The PDK used here is ASAP7 with modified .lib files: the timing, capacitance and power values were changed, while the .lef, .gds and wire RC files are unchanged. All results below are for the modified .lib, and differ from what the original PDK gives.

## config.mk

```make
export PLATFORM = asap7
export DESIGN_NAME = bdm_cmd_engine
export DESIGN_NICKNAME = d
export VERILOG_FILES = /design/src/rtl/bdm_cmd_engine.sv
export SDC_FILE = /design/constraint.sdc
export NUM_CORES = 1
export LEC_CHECK = 0
export ABC_CLOCK_PERIOD_IN_PS = 410
export BC_NLDM_LIB_FILES = /design/modified/asap7sc7p5t_AO_RVT_FF_nldm_211120.lib /design/modified/asap7sc7p5t_INVBUF_RVT_FF_nldm_220122.lib /design/modified/asap7sc7p5t_OA_RVT_FF_nldm_211120.lib /design/modified/asap7sc7p5t_SIMPLE_RVT_FF_nldm_211120.lib /design/modified/asap7sc7p5t_SEQ_RVT_FF_nldm_220123.lib
export BUFFER_PORTS_ARGS = -buffer_cell BUFx3_ASAP7_75t_R
export CORE_MARGIN = 1
export CORE_UTILIZATION = 55
export CORNER = BC
export CTS_CLUSTER_DIAMETER = 5
export CTS_CLUSTER_SIZE = 8
export DETAILED_ROUTE_END_ITERATION = 16
export HOLD_SLACK_MARGIN = 6.0
export PLACE_DENSITY = 0.87
export RECOVER_POWER = 50
export SLEW_MARGIN = 0
export SYNTH_ARGS = -nofsm -noshare
export SYNTH_HDL_FRONTEND = slang
export SYNTH_SLANG_ARGS = --single-unit
```

## constraint.sdc

```tcl
# times in ps, capacitances in fF
create_clock -name clk -period 410 [get_ports clk]
set_input_delay 20.5 -clock clk [delete_from_list [all_inputs] [get_ports clk]]
set_output_delay 20.5 -clock clk [all_outputs]
set_load 2 [all_outputs]
```

## src/rtl/bdm_cmd_engine.sv

```systemverilog
// Command sequencer for the BDM debug link: queued burst reads/writes, delays and echo,
// driving the startup, SYNC and BDC sub-blocks through strobes with a per-wait watchdog.
module bdm_cmd_engine #(
    parameter int unsigned DATA_W      = 8,
    parameter int unsigned LEN_W       = 4,
    parameter int unsigned DELAY_SHIFT = 4,
    parameter int unsigned TIMEOUT_W   = 16
) (
    input  logic              clk,
    input  logic              rst,
    input  logic              cmd_valid,
    output logic              cmd_ready,
    input  logic [2:0]        cmd_op,
    input  logic [LEN_W-1:0]  cmd_len,
    input  logic [DATA_W-1:0] cmd_data,
    input  logic              wr_valid,
    output logic              wr_ready,
    input  logic [DATA_W-1:0] wr_data,
    output logic              rd_valid,
    output logic [DATA_W-1:0] rd_data,
    output logic              cmd_done,
    output logic              error,
    output logic              busy,
    output logic              mcu_running,
    output logic              startup_start,
    output logic              startup_stop,
    output logic              sync_start,
    output logic              set_sync_len,
    output logic              bdc_read,
    output logic              bdc_send,
    input  logic              startup_ready,
    input  logic              sync_ready,
    input  logic              bdc_ready,
    output logic [DATA_W-1:0] bdc_data_tx,
    input  logic [DATA_W-1:0] bdc_data_rx,
    output logic [3:0]        state
);

    localparam int unsigned CNT_W = DATA_W + DELAY_SHIFT;
    localparam logic [TIMEOUT_W-1:0] WD_LAST = {{(TIMEOUT_W-1){1'b1}}, 1'b0};

    localparam logic [2:0] OP_START = 3'd1;
    localparam logic [2:0] OP_STOP  = 3'd2;
    localparam logic [2:0] OP_READ  = 3'd3;
    localparam logic [2:0] OP_WRITE = 3'd4;
    localparam logic [2:0] OP_DELAY = 3'd5;
    localparam logic [2:0] OP_ECHO  = 3'd6;
    localparam logic [2:0] OP_ILL   = 3'd7;

    typedef enum logic [3:0] {
        S_IDLE     = 4'd0,
        S_BOOT     = 4'd1,
        S_SYNC     = 4'd2,
        S_STOP     = 4'd3,
        S_RD_ISSUE = 4'd4,
        S_RD_WAIT  = 4'd5,
        S_WR_FETCH = 4'd6,
        S_WR_WAIT  = 4'd7,
        S_DELAY    = 4'd8,
        S_ECHO     = 4'd9
    } state_t;

    state_t              state_q, state_d;
    logic [LEN_W-1:0]    rem_q, rem_d;
    logic [CNT_W-1:0]    dly_q, dly_d;
    logic [TIMEOUT_W-1:0] wd_q, wd_d;
    logic [DATA_W-1:0]   rd_data_q, rd_data_d, tx_q, tx_d;
    logic                rd_valid_q, rd_valid_d, done_q, done_d, ret_q, ret_d;
    logic                error_q, error_d, busy_q, busy_d, mcu_q, mcu_d, wr_ready_q, wr_ready_d;
    logic                st_start_q, st_start_d, st_stop_q, st_stop_d, sy_start_q, sy_start_d;
    logic                ssl_q, ssl_d, rd_q, rd_d, snd_q, snd_d;
    logic                accept, in_wait, wd_expired, imm_done;

    // A command that just returned from a busy state blocks acceptance for its done cycle
    assign cmd_ready  = (state_q == S_IDLE) && !rst && !ret_q;
    assign accept     = cmd_valid && cmd_ready;
    assign in_wait    = state_q inside {S_BOOT, S_SYNC, S_RD_WAIT, S_WR_FETCH, S_WR_WAIT};
    assign wd_expired = in_wait && (wd_q == WD_LAST);

    always_comb begin
        state_d    = state_q;
        rem_d      = rem_q;
        dly_d      = dly_q;
        rd_data_d  = rd_data_q;
        tx_d       = tx_q;
        error_d    = error_q;
        mcu_d      = mcu_q;
        rd_valid_d = 1'b0;
        st_start_d = 1'b0;
        st_stop_d  = 1'b0;
        sy_start_d = 1'b0;
        ssl_d      = 1'b0;
        rd_d       = 1'b0;
        snd_d      = 1'b0;
        imm_done   = 1'b0;
        case (state_q)
            S_IDLE: begin
                if (accept) begin
                    error_d = 1'b0;
                    case (cmd_op)
                        OP_START: begin
                            state_d    = S_BOOT;
                            st_start_d = 1'b1;
                        end
                        OP_STOP: begin
                            state_d   = S_STOP;
                            st_stop_d = 1'b1;
                            mcu_d     = 1'b0;
                        end
                        OP_READ, OP_WRITE: begin
                            rem_d = cmd_len;
                            if (cmd_len == '0) begin
                                imm_done = 1'b1;
                            end else if (!mcu_q) begin
                                error_d  = 1'b1;
                                imm_done = 1'b1;
                            end else if (cmd_op == OP_READ) begin
                                state_d = S_RD_ISSUE;
                                rd_d    = 1'b1;
                            end else begin
                                state_d = S_WR_FETCH;
                            end
                        end
                        OP_DELAY: begin
                            state_d = S_DELAY;
                            dly_d   = CNT_W'(cmd_data) << DELAY_SHIFT;
                        end
                        OP_ECHO: begin
                            state_d    = S_ECHO;
                            rd_valid_d = 1'b1;
                            rd_data_d  = cmd_data;
                        end
                        OP_ILL: begin
                            error_d  = 1'b1;
                            imm_done = 1'b1;
                        end
                        default: imm_done = 1'b1;
                    endcase
                end
            end
            S_BOOT: if (startup_ready) begin
                state_d    = S_SYNC;
                sy_start_d = 1'b1;
            end
            S_SYNC: if (sync_ready) begin
                state_d = S_IDLE;
                ssl_d   = 1'b1;
                mcu_d   = 1'b1;
            end
            S_STOP:     state_d = S_IDLE;
            S_RD_ISSUE: state_d = S_RD_WAIT;
            S_RD_WAIT: if (bdc_ready) begin
                rd_valid_d = 1'b1;
                rd_data_d  = bdc_data_rx;
                rem_d      = rem_q - LEN_W'(1);
                if (rem_q == LEN_W'(1)) begin
                    state_d = S_IDLE;
                end else begin
                    state_d = S_RD_ISSUE;
                    rd_d    = 1'b1;
                end
            end
            S_WR_FETCH: if (wr_valid) begin
                tx_d    = wr_data;
                state_d = S_WR_WAIT;
                snd_d   = 1'b1;
            end
            S_WR_WAIT: if (bdc_ready) begin
                rem_d   = rem_q - LEN_W'(1);
                state_d = (rem_q == LEN_W'(1)) ? S_IDLE : S_WR_FETCH;
            end
            S_DELAY: begin
                if (dly_q == '0) state_d = S_IDLE;
                else             dly_d   = dly_q - CNT_W'(1);
            end
            S_ECHO:  state_d = S_IDLE;
            default: state_d = S_IDLE;
        endcase

        // Watchdog abort only when the wait state saw no completion this cycle
        if (wd_expired && (state_d == state_q)) begin
            state_d = S_IDLE;
            error_d = 1'b1;
        end

        wd_d       = (in_wait && (state_d == state_q)) ? wd_q + TIMEOUT_W'(1) : '0;
        ret_d      = (state_q != S_IDLE) && (state_d == S_IDLE);
        done_d     = ret_d || imm_done;
        busy_d     = (state_d != S_IDLE);
        wr_ready_d = (state_d == S_WR_FETCH);
    end

    always_ff @(posedge clk) begin
        if (rst) begin
            state_q    <= S_IDLE;
            rem_q      <= '0;
            dly_q      <= '0;
            wd_q       <= '0;
            rd_data_q  <= '0;
            tx_q       <= '0;
            rd_valid_q <= 1'b0;
            done_q     <= 1'b0;
            ret_q      <= 1'b0;
            error_q    <= 1'b0;
            busy_q     <= 1'b0;
            mcu_q      <= 1'b0;
            wr_ready_q <= 1'b0;
            st_start_q <= 1'b0;
            st_stop_q  <= 1'b0;
            sy_start_q <= 1'b0;
            ssl_q      <= 1'b0;
            rd_q       <= 1'b0;
            snd_q      <= 1'b0;
        end else begin
            state_q    <= state_d;
            rem_q      <= rem_d;
            dly_q      <= dly_d;
            wd_q       <= wd_d;
            rd_data_q  <= rd_data_d;
            tx_q       <= tx_d;
            rd_valid_q <= rd_valid_d;
            done_q     <= done_d;
            ret_q      <= ret_d;
            error_q    <= error_d;
            busy_q     <= busy_d;
            mcu_q      <= mcu_d;
            wr_ready_q <= wr_ready_d;
            st_start_q <= st_start_d;
            st_stop_q  <= st_stop_d;
            sy_start_q <= sy_start_d;
            ssl_q      <= ssl_d;
            rd_q       <= rd_d;
            snd_q      <= snd_d;
        end
    end

    // Strobes are masked during reset so a pulse launched before reset never leaks out
    assign startup_start = st_start_q && !rst;
    assign startup_stop  = st_stop_q  && !rst;
    assign sync_start    = sy_start_q && !rst;
    assign set_sync_len  = ssl_q      && !rst;
    assign bdc_read      = rd_q       && !rst;
    assign bdc_send      = snd_q      && !rst;

    assign wr_ready    = wr_ready_q;
    assign rd_valid    = rd_valid_q;
    assign rd_data     = rd_data_q;
    assign cmd_done    = done_q;
    assign error       = error_q;
    assign busy        = busy_q;
    assign mcu_running = mcu_q;
    assign bdc_data_tx = tx_q;
    assign state       = state_q;

endmodule

```

## asap7_excerpts/config.mk

```make
# From asap7/config.mk (excerpt)
# A value set with ?= is a default, which the design's own settings replace.
export DONT_USE_CELLS          = *x1p*_ASAP7* *xp*_ASAP7*
export DONT_USE_CELLS          += SDF* ICG*
export PLACE_DENSITY ?= 0.60
export MIN_ROUTING_LAYER       ?= M2
export MIN_CLK_ROUTING_LAYER   ?= M4
export MAX_ROUTING_LAYER       ?= M7
```

## asap7_excerpts/tech.lef

```lef
# From asap7/lef/asap7_tech_1x_201209.lef (excerpt)
LAYER M2
  TYPE ROUTING ;
  DIRECTION HORIZONTAL ;
  WIDTH 0.018 ;
  PITCH 0.045 0.036 ;
END M2
LAYER M3
  TYPE ROUTING ;
  DIRECTION VERTICAL ;
  PITCH 0.036 ;
  WIDTH 0.018 ;
END M3
LAYER M4
  TYPE ROUTING ;
  DIRECTION HORIZONTAL ;
  PITCH 0.048 ;
  WIDTH 0.024 ;
END M4
LAYER M5
  TYPE ROUTING ;
  DIRECTION VERTICAL ;
  PITCH 0.048 ;
  WIDTH 0.024 ;
END M5
LAYER M6
  TYPE ROUTING ;
  DIRECTION HORIZONTAL ;
  PITCH 0.064 ;
  WIDTH 0.032 ;
END M6
LAYER M7
  TYPE ROUTING ;
  DIRECTION VERTICAL ;
  PITCH 0.064 ;
  WIDTH 0.032 ;
  TYPE ROUTING ;
  DIRECTION VERTICAL ;
END M7
# From asap7/lef/asap7sc7p5t_28_R_1x_220121a.lef (excerpt)
SITE asap7sc7p5t
  CLASS CORE ;
  SIZE 0.054 BY 0.270 ;
END asap7sc7p5t
```

## asap7_excerpts/setRC.tcl

```tcl
# From asap7/setRC.tcl (excerpt)
# Resistance in kohm and capacitance in fF, per um of wire. Final timing uses extracted values instead.
set_layer_rc -layer M2 -resistance 4.62311E-02 -capacitance 1.84542E-01
set_layer_rc -layer M3 -resistance 3.63251E-02 -capacitance 1.53955E-01
set_layer_rc -layer M4 -resistance 2.03083E-02 -capacitance 1.89434E-01
set_layer_rc -layer M5 -resistance 1.93005E-02 -capacitance 1.71593E-01
set_layer_rc -layer M6 -resistance 1.18619E-02 -capacitance 1.76146E-01
set_layer_rc -layer M7 -resistance 1.25311E-02 -capacitance 1.47030E-01
set_wire_rc -signal -resistance 3.23151E-02 -capacitance 1.73323E-01
set_wire_rc -clock -resistance 5.13971E-02 -capacitance 1.44549E-01
```

## asap7_excerpts/modified/cells.lib

```liberty
/* modified .lib: these are not the original PDK's values */
/* Excerpt of the modified library that the flow read. It holds, for a selection of cell families,
   the type with the most total area after synthesis of the first run. Some cells of the worst setup
   path after synthesis of the first run are included. Some of that path's arcs have their delay
   table, with only the index points near the path's slews and loads. Where several tables fit an
   arc's edges, the slowest sets its delay; tables that set no delay on this path are left out.
   Further tables are examples, with their first few index points only. All files have the units and
   conditions of the first. Everything else is left out. */
/* /design/modified/asap7sc7p5t_AO_RVT_FF_nldm_211120.lib (modified) */
library (asap7sc7p5t_AO_RVT_FF_nldm_211120) {
  delay_model : table_lookup;
  capacitive_load_unit (1,ff);
  leakage_power_unit : "1pW";
  time_unit : "1ps";
  voltage_unit : "1V";
  nom_voltage : 0.77;
  lu_table_template (delay_template_7x7_x1) {
    variable_1 : input_net_transition;
    variable_2 : total_output_net_capacitance;
  }
  power_lut_template (power_template_7x7_x1) {
    variable_1 : input_transition_time;
    variable_2 : total_output_net_capacitance;
  }
  cell (AO211x2_ASAP7_75t_R) {
    area : 0.23328;
    pin (Y) {
      direction : output;
      function : "(A1 * A2) + (B) + (C)";
      max_capacitance : 92.16;
      timing () {
        related_pin : "B";
        timing_sense : positive_unate;
        timing_type : combinational;
        when : "(A1 * !A2 * !C)";
        cell_rise (delay_template_7x7_x1) {
          index_1 ("20, 40");
          index_2 ("1.44, 2.88, 5.76");
          values ( \
            "16.4006, 18.3019, 21.5624", \
            "20.1735, 22.1424, 25.4273" \
          );
        }
      }
    }
    pin (A1) {
      direction : input;
      capacitance : 0.899136;
    }
    pin (A2) {
      direction : input;
      capacitance : 0.852016;
    }
    pin (B) {
      direction : input;
      capacitance : 0.813406;
    }
    pin (C) {
      direction : input;
      capacitance : 0.849659;
    }
  }
  cell (AO21x1_ASAP7_75t_R) {
    area : 0.08748;
    leakage_power () {
      value : 76.274;
    }
    pin (Y) {
      direction : output;
      function : "(A1 * A2) + (B)";
      max_capacitance : 46.08;
      internal_power () {
        related_pin : "B";
        when : "(!A1 * !A2)";
        rise_power (power_template_7x7_x1) {
          index_1 ("5, 10");
          index_2 ("0.72, 1.44, 2.88");
          values ( \
            "0.158195, 0.165637, 0.172091", \
            "0.150599, 0.156723, 0.163403" \
          );
        }
      }
    }
    pin (A1) {
      direction : input;
      capacitance : 0.558007;
    }
    pin (A2) {
      direction : input;
      capacitance : 0.570756;
    }
    pin (B) {
      direction : input;
      capacitance : 0.571017;
    }
  }
}
/* /design/modified/asap7sc7p5t_INVBUF_RVT_FF_nldm_220122.lib (modified) */
library (asap7sc7p5t_INVBUF_RVT_FF_nldm_211120) {
  lu_table_template (delay_template_7x7_x1) {
    variable_1 : input_net_transition;
    variable_2 : total_output_net_capacitance;
  }
  cell (BUFx2_ASAP7_75t_R) {
    area : 0.0729;
    leakage_power () {
      value : 95.6765;
    }
    pin (Y) {
      direction : output;
      function : "A";
      max_capacitance : 92.16;
    }
    pin (A) {
      direction : input;
      capacitance : 0.605894;
    }
  }
  cell (BUFx6f_ASAP7_75t_R) {
    area : 0.1458;
    pin (Y) {
      direction : output;
      function : "A";
      max_capacitance : 184.32;
      timing () {
        related_pin : "A";
        timing_sense : positive_unate;
        timing_type : combinational;
        cell_rise (delay_template_7x7_x1) {
          index_1 ("5, 10");
          index_2 ("5.76, 11.52");
          values ( \
            "8.62846, 10.5966", \
            "9.67835, 11.6294" \
          );
        }
      }
    }
    pin (A) {
      direction : input;
      capacitance : 1.39982;
    }
  }
  cell (INVx1_ASAP7_75t_R) {
    area : 0.04374;
    leakage_power () {
      value : 27.0714;
    }
    pin (Y) {
      direction : output;
      function : "!A";
      max_capacitance : 46.08;
      timing () {
        related_pin : "A";
        timing_sense : negative_unate;
        timing_type : combinational;
        cell_rise (delay_template_7x7_x1) {
          index_1 ("5, 10");
          index_2 ("0.72, 1.44, 2.88");
          values ( \
            "3.80956, 5.2581, 8.09456", \
            "4.89367, 6.49158, 9.31527" \
          );
        }
      }
    }
    pin (A) {
      direction : input;
      capacitance : 0.567484;
    }
  }
}
/* /design/modified/asap7sc7p5t_OA_RVT_FF_nldm_211120.lib (modified) */
library (asap7sc7p5t_OA_RVT_FF_nldm_211120) {
  lu_table_template (delay_template_7x7_x1) {
    variable_1 : input_net_transition;
    variable_2 : total_output_net_capacitance;
  }
  cell (OA211x2_ASAP7_75t_R) {
    area : 0.11664;
    leakage_power () {
      value : 136.239;
    }
    pin (Y) {
      direction : output;
      function : "(A1 * B * C) + (A2 * B * C)";
      max_capacitance : 92.16;
      timing () {
        related_pin : "A1";
        timing_sense : positive_unate;
        timing_type : combinational;
        cell_rise (delay_template_7x7_x1) {
          index_1 ("5, 10");
          index_2 ("1.44, 2.88, 5.76");
          values ( \
            "13.3577, 15.348, 18.6352", \
            "14.3373, 16.2616, 19.5646" \
          );
        }
      }
    }
    pin (A1) {
      direction : input;
      capacitance : 0.579048;
    }
    pin (A2) {
      direction : input;
      capacitance : 0.610348;
    }
    pin (B) {
      direction : input;
      capacitance : 0.467608;
    }
    pin (C) {
      direction : input;
      capacitance : 0.478569;
    }
  }
}
/* /design/modified/asap7sc7p5t_SIMPLE_RVT_FF_nldm_211120.lib (modified) */
library (asap7sc7p5t_SIMPLE_RVT_FF_nldm_250407) {
  lu_table_template (delay_template_7x7) {
    variable_1 : input_net_transition;
    variable_2 : total_output_net_capacitance;
  }
  power_lut_template (power_template_7x7) {
    variable_1 : input_transition_time;
    variable_2 : total_output_net_capacitance;
  }
  cell (AND3x1_ASAP7_75t_R) {
    area : 0.08748;
    cell_leakage_power : 60.6134;
    leakage_power () {
      value : 60.6134;
    }
    pin (Y) {
      direction : output;
      function : "(A * B * C)";
      max_capacitance : 46.08;
      timing () {
        related_pin : "A";
        timing_sense : positive_unate;
        timing_type : combinational;
        cell_rise (delay_template_7x7) {
          index_1 ("5, 10, 20");
          index_2 ("0.72, 1.44, 2.88");
          values ( \
            "11.7051, 13.6075, 16.8559", \
            "12.6383, 14.5301, 17.7735", \
            "14.488, 16.3897, 19.6434" \
          );
        }
      }
    }
    pin (A) {
      direction : input;
      capacitance : 0.522658;
    }
    pin (B) {
      direction : input;
      capacitance : 0.489958;
    }
    pin (C) {
      direction : input;
      capacitance : 0.516334;
    }
  }
  cell (NAND2x1_ASAP7_75t_R) {
    area : 0.08748;
    cell_leakage_power : 94.1994;
    leakage_power () {
      value : 94.1994;
    }
    pin (Y) {
      direction : output;
      function : "(!A) + (!B)";
      max_capacitance : 46.08;
      timing () {
        related_pin : "A";
        timing_sense : negative_unate;
        timing_type : combinational;
        cell_rise (delay_template_7x7) {
          index_1 ("5, 10, 20");
          index_2 ("0.72, 1.44");
          values ( \
            "4.57541, 5.75675", \
            "5.54245, 6.73084", \
            "7.25364, 8.66763" \
          );
        }
      }
      internal_power () {
        related_pin : "B";
        rise_power (power_template_7x7) {
          index_1 ("5, 10");
          index_2 ("0.72, 1.44");
          values ( \
            "0.305611, 0.334131", \
            "0.278735, 0.303479" \
          );
        }
      }
    }
    pin (A) {
      direction : input;
      capacitance : 0.895553;
    }
    pin (B) {
      direction : input;
      capacitance : 0.896856;
    }
  }
  cell (NOR2x1_ASAP7_75t_R) {
    area : 0.08748;
    cell_leakage_power : 33.4872;
    leakage_power () {
      value : 33.4872;
    }
    pin (Y) {
      direction : output;
      function : "(!A * !B)";
      max_capacitance : 46.08;
    }
    pin (A) {
      direction : input;
      capacitance : 1.12212;
    }
    pin (B) {
      direction : input;
      capacitance : 1.13732;
    }
  }
  cell (NOR2x2_ASAP7_75t_R) {
    area : 0.1458;
    pin (Y) {
      direction : output;
      function : "(!A * !B)";
      max_capacitance : 92.16;
      timing () {
        related_pin : "A";
        timing_sense : negative_unate;
        timing_type : combinational;
        cell_fall (delay_template_7x7) {
          index_1 ("10, 20, 40");
          index_2 ("1.44, 2.88");
          values ( \
            "8.02433, 9.75127", \
            "10.1798, 12.369", \
            "13.0886, 15.9681" \
          );
        }
      }
    }
    pin (A) {
      direction : input;
      capacitance : 2.17156;
    }
    pin (B) {
      direction : input;
      capacitance : 2.29338;
    }
  }
  cell (OR2x2_ASAP7_75t_R) {
    area : 0.08748;
    cell_leakage_power : 75.8273;
    leakage_power () {
      value : 75.8273;
    }
    pin (Y) {
      direction : output;
      function : "(A) + (B)";
      max_capacitance : 92.16;
    }
    pin (A) {
      direction : input;
      capacitance : 0.459295;
    }
    pin (B) {
      direction : input;
      capacitance : 0.457634;
    }
  }
  cell (OR3x1_ASAP7_75t_R) {
    area : 0.08748;
    pin (Y) {
      direction : output;
      function : "(A) + (B) + (C)";
      max_capacitance : 46.08;
      timing () {
        related_pin : "B";
        timing_sense : positive_unate;
        timing_type : combinational;
        cell_fall (delay_template_7x7) {
          index_1 ("10, 20, 40");
          index_2 ("0.72, 1.44");
          values ( \
            "20.883, 23.5176", \
            "23.149, 25.7814", \
            "26.7671, 29.4861" \
          );
        }
      }
    }
    pin (A) {
      direction : input;
      capacitance : 0.522956;
    }
    pin (B) {
      direction : input;
      capacitance : 0.49055;
    }
    pin (C) {
      direction : input;
      capacitance : 0.517014;
    }
  }
  cell (XNOR2x2_ASAP7_75t_R) {
    area : 0.16038;
    cell_leakage_power : 163.627;
    leakage_power () {
      value : 163.627;
    }
    pin (Y) {
      direction : output;
      function : "(A * B) + (!A * !B)";
      max_capacitance : 92.16;
      timing () {
        related_pin : "A";
        timing_sense : non_unate;
        timing_type : combinational;
        cell_rise (delay_template_7x7) {
          index_1 ("5, 10, 20");
          index_2 ("1.44, 2.88");
          values ( \
            "19.4912, 21.6225", \
            "20.5773, 22.7137", \
            "22.4781, 24.6118" \
          );
        }
      }
    }
    pin (A) {
      direction : input;
      capacitance : 1.04977;
    }
    pin (B) {
      direction : input;
      capacitance : 0.98391;
    }
  }
}
/* /design/modified/asap7sc7p5t_SEQ_RVT_FF_nldm_220123.lib (modified) */
library (asap7sc7p5t_SEQ_RVT_FF_nldm_220123) {
  lu_table_template (delay_template_7x7) {
    variable_1 : input_net_transition;
    variable_2 : total_output_net_capacitance;
  }
  power_lut_template (passive_power_template_7x1) {
    variable_1 : input_transition_time;
  }
  cell (DFFHQNx1_ASAP7_75t_R) {
    area : 0.2916;
    leakage_power () {
      value : 177.824;
    }
    pin (QN) {
      direction : output;
      function : "IQN";
      max_capacitance : 46.08;
      timing () {
        related_pin : "CLK";
        timing_sense : non_unate;
        timing_type : rising_edge;
        cell_fall (delay_template_7x7) {
          index_1 ("5, 10, 20");
          index_2 ("1.44, 2.88");
          values ( \
            "33.6417, 39.0716", \
            "35.0781, 40.5093", \
            "37.6311, 43.0566" \
          );
        }
      }
    }
    pin (CLK) {
      direction : input;
      capacitance : 0.579431;
      internal_power () {
        when : "(!D * !QN)";
        fall_power (passive_power_template_7x1) {
          index_1 ("5, 10");
          values ( \
            "0.802932, 0.796451" \
          );
        }
      }
    }
    pin (D) {
      direction : input;
      capacitance : 0.689698;
    }
    ff (IQN,IQNN) {
      clocked_on : "CLK";
      next_state : "!D";
    }
  }
}
```

(results with the modified .lib)
; After elaboration in Yosys (flattened, before gate mapping)
; Index checks and enable logic that the tools add are counted.
[totals]
word_cells = 157
ff_bits = 65
output_inout_bits = 33
in_bits = 38
[classes]
n_addsub = 3
eq_ne = 28
bitwise = 6
reduce_logical = 43
n_mux = 58
[op_table]
columns = operator, count
row1 = two-way mux 4 bit, 13
row2 = two-way mux 12 bit, 3
row3 = one-hot mux 4 bit (8 select lines), 1
row4 = two-way mux 1 bit, 26
row5 = two-way mux 8 bit, 3
row6 = one-hot mux 12 bit (2 select lines), 1
row7 = == test 4 x 3 -> 1 bit (second input constant), 5
row8 = one-hot mux 4 bit (5 select lines), 1
row9 = adder 16 x 1 -> 16 bit (second input constant), 1
row10 = == test 16 bit (second input constant), 1
row11 = one-hot mux 8 bit (2 select lines), 1
row12 = AND reduction 4 bit, 4
row13 = logical AND 1 bit, 13
row14 = == test 3 bit (second input constant), 4
row15 = logical NOT 12 bit, 1
row16 = logical NOT 4 bit, 3
row17 = nonzero test 2 bit, 6
row18 = OR reduction 2 bit, 6
row19 = subtractor 12 x 1 -> 12 bit (second input constant), 1
row20 = inequality test 2 x 1 -> 1 bit (second input constant), 5
row21 = one-hot mux 1 bit (2 select lines), 5
row22 = == test 4 x 1 -> 1 bit (second input constant), 2
row23 = == test 4 bit, 2
row24 = inequality test 2 bit (second input constant), 4
row25 = other kinds (16), 26

; Logic depth before layout (Yosys ltp)
; Gate-level depths: netlist of the first run.
[logic_depth]
depth_word = 14
mapped_depth = 12
mapped_depth_nobuf = 7

; Worst setup path before layout of the first run
; OpenSTA, ideal clock, no wires.
[synth_path]
kind = reg-to-reg
start = reg wd_q[11]
end = reg wd_q[10]
path_buffers = 2
required_ps = 402.7
period_less_slack_ps = 206.9
stages_incl_launch_ff = 10
arrival_ps = 199.6
setup_ps = 7.3
slack_ps = 203.1
path_cell_list = DFFHQNx1 > OR3x1 > OR5x1 > OR4x1 > NOR2x1 > AO211x2 > AO211x2 > BUFx6f > BUFx12f > NOR2x2
[synth_between]
elab_chain_cells = 8
[synth_lines]
columns = item, line
row1 = "start, declared", 66  ; logic [TIMEOUT_W-1:0] wd_q, wd_d;
row2 = "start signal, assigned", 218  ; wd_q <= wd_d;
row3 = == test 16 bit, 78  ; assign wd_expired = in_wait && (wd_q == WD_LAST);
row4 = logical AND 1 bit, 78
row5 = logical AND 1 bit, 181  ; if (wd_expired && (state_d == state_q)) begin
row6 = two-way mux 4 bit, 181
row7 = == test 4 bit, 186  ; wd_d = (in_wait && (state_d == state_q)) ? wd_q + TIMEOUT_W'(1) : '0;
row8 = logical AND 1 bit, 186
row9 = inverter 1 bit (no line), -
row10 = OR reduction 2 bit (no line), -
; Every way passes these cells.
; A chain may end at the register's enable or synchronous reset.

; Final worst setup path of the first run
[layout_path]
start = reg state_q[1], in the netlist state[1]
end = reg wd_q[5]
[layout_between]
elab_chain_cells = 13
word_cells_on_any_way = 31
classes_between = eq/ne (9) / mux (12) / bitwise (1) / reduce/logical (9)
[layout_lines]
columns = item, line
row1 = "start, declared", 63  ; state_t state_q, state_d;
row2 = "start signal, assigned", 215  ; state_q <= state_d;
row3 = branches (longest 10 deep; another with one-hot mux 4 bit (8 select lines)), -
row4 = logical AND 1 bit *, 186
row5 = inverter 1 bit (no line) *, -
row6 = OR reduction 2 bit (no line) *, -
; Mark *: on every way between the ends.

; Cells and area after synthesis of the first run, for the excerpt's cell types
[synth_cell_usage]
columns = cell, count, area_um2
row1 = DFFHQNx1, 65, 18.954
row2 = NAND2x1, 38, 3.324
row3 = AO21x1, 32, 2.799
row4 = AND3x1, 28, 2.449
row5 = NOR2x1, 27, 2.362
row6 = OA211x2, 20, 2.333
row7 = INVx1, 42, 1.837
row8 = XNOR2x2, 11, 1.764
row9 = BUFx2, 23, 1.677
row10 = NOR2x2, 10, 1.458
row11 = AO211x2, 3, 0.700
row12 = OR2x2, 7, 0.612
row13 = OR3x1, 5, 0.437
row14 = BUFx6f, 2, 0.292
row15 = types not in the excerpt (25), 117, 13.195
row16 = all cells, 430, 54.194

; Worst setup path after synthesis of the first run, arc by arc
; OpenSTA, ideal clock, no wires.
[synth_launch]
kind = reg-to-reg
launch_clock_arrival_ps = 0.0
[synth_path_arcs]
columns = cell, pins, edges, in_slew_ps, load_fF, cell_delay_ps
row1 = DFFHQNx1, CLK -> QN, rise -> fall, 0.0, 2.85, 37.5
row2 = OR3x1, B -> Y, fall -> fall, 23.1, 0.91, 24.4
row3 = OR5x1, E -> Y, fall -> fall, 10.0, 0.50, 32.3
row4 = OR4x1, D -> Y, fall -> fall, 10.6, 1.59, 30.6
row5 = NOR2x1, B -> Y, fall -> rise, 15.0, 2.91, 14.1
row6 = AO211x2, B -> Y, rise -> rise, 20.4, 0.89, 15.7
row7 = AO211x2, A1 -> Y, rise -> rise, 6.0, 1.40, 15.6
row8 = BUFx6f, A -> Y, rise -> rise, 7.1, 9.24, 10.3
row9 = BUFx12f, A -> Y, rise -> rise, 8.4, 21.39, 11.7
row10 = NOR2x2, A -> Y, rise -> fall, 10.8, 0.69, 7.3
[synth_capture]
arrival_ps = 199.6
required_ps = 402.7
slack_ps = 203.1

(results with the modified .lib)
==> qor.csv, run 1 <==
metric;value;unit
synthCells;430;
clkSinkCount;65;
tightest_slew;111;ps
fin_crit_sh;0.615;
clk_latency;31;ps
clock.fmax;3.97;GHz
grt_pass1_vias;3861;
grt_pass1_wl;1710;um
cts_setup_buffers;0;
switching_share;0.259;
yosysTopAreaCellShare;0.350;
drive_gt1_frac;0.409;
cts_hold_buf;19;
setup_tns;0;ps
die_x;11.9;um
multi_input_area;30.6;um2
gp_congestion;0.586;
cts_tree;done;
skew;3.07;ps
clock_power_share;0.300;
nets;545;
cts_resized;0;
cp_max_fo;20;
start_util;0.564;
die-height;11.9;um
power_density;8010;nW/um2
synth_warnings;1;
finalSetupViolCount;0;
cts-buffers-inserted;9;
mostFrequentLayoutCell;BUFx2;
syn-num-nets;468;
maxCapViolCount;0;
routed_wl;1030;um
hold_path_class;in -> reg;
yosysSeqAreaShare;0.350;
htree_num_levels;3;
avgSynthCellArea;0.126;um2
netlist.top_cell.by_area;DFFHQNx1;
required;437;ps
rows;36;
preCtsSetupSlack;156;ps
maxSlewHeadroom;0.652;
yosysUniqueCellTypes;39;
switchingPower;0.000129;W
clock_path_buffers;2;
regArea;19.0;um2
synthesis.area;54.2;um2
path_clk_slew;17;ps
status;complete, no violations;
layout_common_cells;69 x BUFx2, 65 x DFFHQNx1, 44 x INVx1, 38 x NAND2x1, 37 x BUFx3;
grt-ovfl-total;0;
dp_hpwl;742;um
synthArstFlopShare;0;
worstPathArrival;279;ps
rsz0062_at_grt;no;
grt_max_degree;36;
finalCriticalPeriod;252;ps
antenna-diode-count;0;
maxSlewViolCount;0;
fillCellCount;512;
ys_ff_latch;65;
sequentialPowerShare;0.547;
drc_errors;0;
dieArea;142;um2
worstSetupPathType;reg -> reg;
rrSetupSlack;158;ps
area_growth;15.2;%
combPwrFrac;0.153;
drt_iter0_markers;78;
grt_use_total;0.0922;
p_int;0.000371;W
ioPinCount;71;
hold_viol;0;
vias;4055;
viasPerCell;6.96;
synth_ff_type;DFFHQNx1;
cts_root_buf;BUFx2;
firstDrtPassIters;4;
wire_per_inst;1.77;um
yosys-top-cells-area;DFFHQNx1 35%, NAND2x1 6.1%, AO21x1 5.2%;
antenna_left;0;
core-area;96.1;um2
critPathLaunchType;flop;
end_kind;flop;
io_buffers;70;
fin_ws;158;ps
ir_drop;2.99;mV
p_leak;42.3;nW
==> logic make-up after synthesis <==
kind of cell,count (synthesis),synth area share
flip-flops,65,0.350
AND/OR/NAND/NOR,164,0.290
AO/OA/AOI/OAI,115,0.240
XOR/XNOR,12,0.0355
buffers and inverters,74,0.0847
==> critical path: stages (launching register included) <==
cell and delay (ps):
DFFHQNx1 72, INVx1 32, OR5x1 36, AND4x2 12, NOR2x1 14, AO211x2 17
AO211x2 44, NOR2x1 17
==> stage by stage <==
stage	power (W)	std cells	hold slack (ps)	utilization	cell area (um2)
2_1_floorplan	0.000338	430	19.2	-	54.2
3_3_place_gp	0.000354	541	28.7	0.622	59.7
3_5_place_dp	0.000354	541	28.8	0.622	59.7
4_1_cts	0.000501	575	6.06	0.649	62.3
5_1_grt	0.000512	583	6.07	0.650	62.4
6_report	0.000500	583	7.24	0.650	62.4
==> layout make-up <==
cell class | count | share of cell area
Clock buffer | 12 | 0.0161
Multi-Input combinational cell | 291 | 0.491
Tap cell | 72 | 0.0336
Sequential cell | 65 | 0.304
Timing Repair Buffer | 97 | 0.122
Inverter | 43 | 0.0301
Clock inverter | 3 | 0.00350
==> synth_stat cells (5+ instances only) <==
library cell  instances
DFFHQNx1             65
INVx1                42
NAND2x1              38
AO21x1               32
AND3x1               28
NOR2x1               27
BUFx2                23
OA211x2              20
AND2x2               16
OA21x2               16
AOI21x1              13
OAI21x1              12
XNOR2x2              11
AND4x1               10
NOR2x2               10
AO22x1                9
OR2x2                 7
OR4x1                 6
OR3x1                 5
==> flip-flops by register name, summed over array words and instances, names as in the netlist, 4 cells and up <==
signal and count:
rem_q 4, dly_q 12, bdc_data_tx 8, wd_q 16, rd_data 8, state 4
==> worst paths after layout <==
kind / cells past startpoint / from / end
setup / recovery: 7 / state[1] / wd_q[5]
hold / removal: 4 / cmd_len[0] / rem_q[0]
setup reg to reg: 7 / state[1] / wd_q[5]
hold reg to reg: 2 / error / error
==> metal layers <==
layer,up-vias,track usage,wire [um]
M7,-,0,0
M6,0,0,0
M5,0,0.0350,48
M4,47,0.0344,121
M3,276,0.178,483
M2,2106,0.205,377
M1,1626,-,-
==> power groups by stage <==
stage	sequential [W]	clock, W	combinational [W]
2_1_floorplan	0.000281	0	0.0000565
3_3_place_gp	0.000283	0	0.0000707
3_5_place_dp	0.000283	0	0.0000711
4_1_cts	0.000273	0.000152	0.0000758
5_1_grt	0.000273	0.000159	0.0000795
6_report	0.000273	0.000150	0.0000765
No activity file was read; power rests on OpenSTA's default activity.
==> run 2, diff against run 1 <==
- ABC_CLOCK_PERIOD_IN_PS: 410 -> 250
- clock period: 410 -> 250 ps (I/O delays scaled with it)
(results with the modified .lib)
==> run 2 against run 1 <==
Net effect: combinational power grew 90%; clock skew grew 0.69 ps; wire length grew 10%; design area grew 9.2%; critical path type unchanged; highest routed layer unchanged; largest cell class unchanged; count of clock-buffer cells in the layout shrank 1; non-clock buffer count grew 53.
==> qor.csv, run 2 (same netlist as run 1, synthesis figures left out) <==
metric;value;unit;change
status;complete, no violations;;
die-height;11.9;um;unchanged
combPwrFrac;0.149;;-0.004
critPathLaunchType;flop;;
area_growth;25.8;%;
switchingPower;0.000250;W;+93%
routed_wl;1130;um;+10%
grt_pass1_vias;4004;;+3.7%
ir_drop;6.53;mV;+120%
cp_max_fo;13;;-35%
crit_chain;OR3x1, OR5x1, OR4x1, NOR2x1, AO211x2, AO211x2, BUFx6f, NOR2x1;;
nets;598;;+9.7%
die_x;11.9;um;unchanged
firstDrtPassIters;4;;unchanged
multi_input_area;30.6;um2;unchanged
io_buffers;70;;unchanged
setup_tns;0;ps;unchanged
final_util;0.710;;+0.0600
finalSetupViolCount;0;;unchanged
grt-ovfl-total;0;;unchanged
clk_latency;33;ps;+2 ps
drc_errors;0;;unchanged
p_leak;47.1;nW;+11%
drive_gt1_frac;0.467;;+0.0583
slowest_delay;44;ps;-29 ps
maxSlewViolCount;0;;unchanged
power_density;14300;nW/um2;+78%
cts_resized;0;;unchanged
required;280;ps;-157 ps
rsz0062_at_grt;no;;
vias;4259;;+5.0%
grt_max_degree;35;;-2.8%
wl_m4;128;um;+5.8%
clkSinkCount;65;;unchanged
p_int;0.000725;W;+96%
layout_common_cells;114 x BUFx2, 65 x DFFHQNx1, 44 x BUFx3, 43 x INVx1, 38 x NAND2x1;;
cts_setup_buffers;0;;unchanged
crit_family;simple AND/OR/NAND/NOR gates;;
rows;36;;unchanged
clock_power_share;0.394;;+0.094
crit_cells;8;;+1
grt_use_total;0.101;;+0.00834
antenna_left;0;;unchanged
core-area;96.1;um2;unchanged
routedLengthm2;408;um;+8.2%
regArea;19.0;um2;unchanged
skew;3.76;ps;+0.686 ps
fin_hold_ws;7.99;ps;+0.757 ps
fin_crit_sh;0.873;;+0.258
gp_congestion;0.585;;-0.24%
final_cells;637;;+9.3%
largest_register_ffs;16;;unchanged
switching_share;0.256;;-0.00246
top_regs;wd_q (16), dly_q (12);;
finalCriticalPeriod;218;ps;-33.8 ps
worstHoldPathCells;4;;unchanged
cts_root_buf;BUFx2;;
worstSetupPathType;reg -> reg;;
dr_wl_m3;564;um;+17%
cts-buffers-inserted;9;;unchanged
clock_path_buffers;2;;unchanged
drt_iter0_markers;134;;+72%
wire_per_inst;1.78;um;+0.68%
dp.cells;548;;+1.3%
tightest_slew;102;ps;-9.50 ps
htree_num_levels;3;;unchanged
largest_register;wd_q;;
ioPinCount;71;;unchanged
maxCapViolCount;0;;unchanged
end_kind;flop;;
hold_path_class;in -> reg;;
antenna-diode-count;0;;unchanged
maxSlewHeadroom;0.682;;+0.0297
sequentialPowerShare;0.457;;-0.090
preCtsSetupSlack;28.0;ps;-128 ps
cts_tree;done;;
fin_ws;31.7;ps;-126 ps
start_util;0.564;;unchanged
reg2regPathDepth;8;;+1
worstPathArrival;249;ps;-31 ps
mostFrequentLayoutCell;BUFx2;;
crit_buf_inv;1;;unchanged
hold_viol;0;;unchanged
dieArea;142;um2;unchanged
path_clk_slew;21;ps;+3 ps
grt_pass1_wl;1840;um;+7.7%
dp_hpwl;764;um;+2.9%
viasPerCell;6.69;;-3.9%
cpMaxStageDelayCell;DFFHQNx1;;
fillCellCount;454;;-11%
clock.fmax;4.58;GHz;+15%
## run 2: cell types whose count changed in the layout (fill, tap and decap cells not counted), moves of 2 or more
cell | previous run | this run
BUFx2 | 69 | 114
BUFx3 | 37 | 44
BUFx4f | 3 | 0
BUFx24 | 0 | 2
CKINVDCx5p33 | 0 | 2
CKINVDCx6p67 | 0 | 2
INVx4 | 2 | 0
## run 2: through the flow
step,total power (W),instance area (um2)
global route,0.000995,68.2
global placement,0.000583,60.4
CTS,0.000978,68.6
detailed placement,0.000584,60.4
finish,0.000975,68.2
floorplan,0.000554,54.2
## run 2: final cells by class
class / count / share of cell area
tap: 72 / 0.0308
inverter: 43 / 0.0276
timing repair buffer: 150 / 0.171
sequential: 65 / 0.278
clock inverter: 5 / 0.0207
clock buffer: 11 / 0.0225
multi-input combinational: 291 / 0.450
## run 2: power groups by stage
stage / Sequential (W) / Combinational (W) / Clock [W]
after floorplan: 0.000461 / 0.0000926 / 0
after global placement: 0.000462 / 0.000121 / 0
after detailed placement: 0.000462 / 0.000122 / 0
after CTS: 0.000445 / 0.000146 / 0.000387
after global routing: 0.000445 / 0.000150 / 0.000400
final: 0.000445 / 0.000145 / 0.000384
## run 2: worst paths after layout
check        slack, ps  endpoint  startpoint
min reg2reg         40  wd_q[12]    wd_q[12]
min                  8      busy         rst
max                 32   wd_q[6]    wd_q[11]
max reg2reg         32   wd_q[6]    wd_q[11]
## run 2: worst register-to-register path: cells and delay by family, from the launching register on
kind            cells  stage delay [ps]
buf+inv             1               17
compound gates      2               39
flops               1               44
simple gates        5              118
## run 2: per-layer routing
| metal | global-route usage | vias up | share of wire |
|---|---|---|---|
| M1 | - | 1733 | - |
| M2 | 0.223 | 2202 | 0.36 |
| M3 | 0.208 | 277 | 0.50 |
| M4 | 0.0312 | 47 | 0.11 |
| M5 | 0.0261 | 0 | 0.027 |
| M6 | 0 | 0 | 0 |
| M7 | 0 | - | 0 |
## run 2: timing repair
item                       4_1_cts  5_1_grt
hold endpoints to repair        40        1
setup endpoints to repair        0        0
hold buffers                    72        1
==> run 3, diff against run 2 <==
- CORE_UTILIZATION: 55 -> 30
- PLACE_DENSITY: 0.87 -> 0.58
(results with the modified .lib)
==> run 3 against run 2 <==
Net effect: highest routed layer unchanged; flip-flop and latch count did not move; clock power is 26% lower; largest power group unchanged; count of clock-buffer cells in the layout unchanged; maximum frequency rose by 3.1%; non-clock buffer count is 8 lower; register-to-register slack gained 7 ps; core utilization fell by 33 points; die area rose by 68%; wire length increased by 2.1%.
==> qor.csv, run 3 (same netlist as run 1, synthesis figures left out) <==
metric;value;unit;change
cts_setup_buffers;0;;unchanged
start_util;0.306;;-0.258
firstDrtPassIters;3;;-1
cpMaxStageDelayCell;DFFHQNx1;;
wl_m4;84;um;-34%
dp_hpwl;819;um;+7.3%
gp_congestion;0.544;;-6.9%
regArea;19.0;um2;unchanged
die_x;15.4;um;+29%
clock_path_buffers;2;;unchanged
mostFrequentLayoutCell;BUFx2;;
viasPerCell;6.36;;-4.8%
dieArea;238;um2;+68%
finalSetupViolCount;0;;unchanged
vias;4169;;-2.1%
cts_hold_buf;58;;-19%
nets;590;;-1.3%
maxSlewHeadroom;0.693;;+0.0113
wire_per_inst;1.77;um;-0.69%
largest_register;wd_q;;
drt_iter0_markers;91;;-32%
maxCapViolCount;0;;unchanged
htree_num_levels;3;;unchanged
routedLengthm2;527;um;+29%
crit_buf_inv;1;;unchanged
rr_startpoint;wd_q[11];;
dr_wl_m3;498;um;-12%
hold_viol;0;;unchanged
slowest_delay;41;ps;-3 ps
io_buffers;70;;unchanged
power_density;13100;nW/um2;-8.2%
core-area;177;um2;+84%
crit_family;simple AND/OR/NAND/NOR gates;;
cts_tree;done;;
grt_pass1_wl;1850;um;+0.71%
path_clk_slew;11;ps;-10 ps
critPathLaunchType;flop;;
clkSinkCount;65;;unchanged
cts-buffers-inserted;9;;unchanged
clock.fmax;4.72;GHz;+3.1%
grt_use_total;0.0595;;-0.0410
ioPinCount;71;;unchanged
startpoint;wd_q[11];;
cts_root_buf;BUFx4;;
hold_path_class;in -> reg;;
status;complete, no violations;;
p_leak;45.8;nW;-2.7%
worstSetupPathType;reg -> reg;;
largest_register_ffs;16;;unchanged
multi_input_area;30.6;um2;unchanged
fillCellCount;886;;+95%
drc_errors;0;;unchanged
setup_tns;0;ps;unchanged
antenna-diode-count;0;;unchanged
maxSlewViolCount;0;;unchanged
final_util;0.377;;-0.332
cts_resized;0;;unchanged
top_regs;wd_q (16), dly_q (12);;
fin_ws;38.3;ps;+6.61 ps
required;279;ps;-2 ps
grt_pass1_vias;3904;;-2.5%
area_growth;23.4;%;
rows;49;;+36%
layout_common_cells;97 x BUFx2, 65 x DFFHQNx1, 45 x INVx1, 44 x BUFx3, 38 x NAND2x1;;
routed_wl;1160;um;+2.1%
hp-start;wr_data[3];;
antenna_left;0;;unchanged
drive_gt1_frac;0.456;;-0.0112
grt-ovfl-total;0;;unchanged
tightest_slew;98.1;ps;-3.62 ps
end_kind;flop;;
skew;2.62;ps;-1.14 ps
finalCriticalPeriod;212;ps;-6.61 ps
grt_max_degree;35;;unchanged
clk_latency;32;ps;about the same
die-height;15.4;um;+29%
ir_drop;2.87;mV;-56%
worstPathArrival;240;ps;-8 ps
fin_crit_sh;0.847;;-0.0264
rsz0062_at_grt;no;;
preCtsSetupSlack;33.4;ps;+5.46 ps
cp_max_fo;16;;+3
crit_chain;OR3x1, OR5x1, OR4x1, OR2x2, AOI21x1, AO211x2, BUFx6f, NOR2x2;;
## run 3: cell types whose count changed in the layout (fill, tap and decap cells not counted)
| cell | before | now |
|---|---|---|
| INVx1 | 43 | 45 |
| CKINVDCx6p67 | 2 | 0 |
| BUFx4f | 0 | 2 |
| INVx3 | 1 | 3 |
| BUFx2 | 114 | 97 |
| CKINVDCx5p33 | 2 | 0 |
| BUFx4 | 0 | 9 |
| BUFx24 | 2 | 0 |
## run 3: layout make-up
cell class,count,share of cell area
Clock inverter,5,0.00458
Tap cell,98,0.0427
Timing Repair Buffer,142,0.166
Inverter,43,0.0281
Sequential cell,65,0.283
Multi-Input combinational cell,291,0.458
Clock buffer,11,0.0172
## run 3: tightest hold or removal path, cell delays in order
cell and delay [ps]:
BUFx2 7, BUFx3 7, BUFx2 8, OA211x2 14
## run 3: path summary, 6_finish.rpt
check | to | slack (ps) | depth (start not counted)
min | bdc_data_tx[3] | 8 | 4
max reg2reg | wd_q[10] | 38 | 8
max | wd_q[10] | 38 | 8
min reg2reg | wd_q[0] | 39 | 2
## run 3: where the power goes
| part | internal, W | leakage (nW) | switching, W |
|---|---|---|---|
| logic | 0.0000824 | 32.1 | 0.0000617 |
| clock network | 0.000132 | 1.09 | 0.000152 |
| registers | 0.000444 | 12.6 | 0.00000500 |
| total | 0.000659 | 45.8 | 0.000219 |
## run 3: through the flow
step	instance area (um2)	power (W)	cells	hold slack, ps
after floorplan	54.2	0.000554	430	11.2
after global placement	61.1	0.000586	574	20.3
after detailed placement	61.1	0.000586	574	20.4
after CTS	66.8	0.000883	648	6.08
after global routing	66.9	0.000903	655	6.07
final	66.9	0.000878	655	7.77
## run 3: routing by layer
| layer | vias to the layer above | part of all wire | track usage |
|---|---|---|---|
| M1 | 1717 | - | - |
| M2 | 2223 | 0.46 | 0.147 |
| M3 | 189 | 0.43 | 0.101 |
| M4 | 40 | 0.073 | 0.0202 |
| M5 | 0 | 0.041 | 0.0256 |
| M6 | 0 | 0 | 0 |
| M7 | - | 0 | 0 |
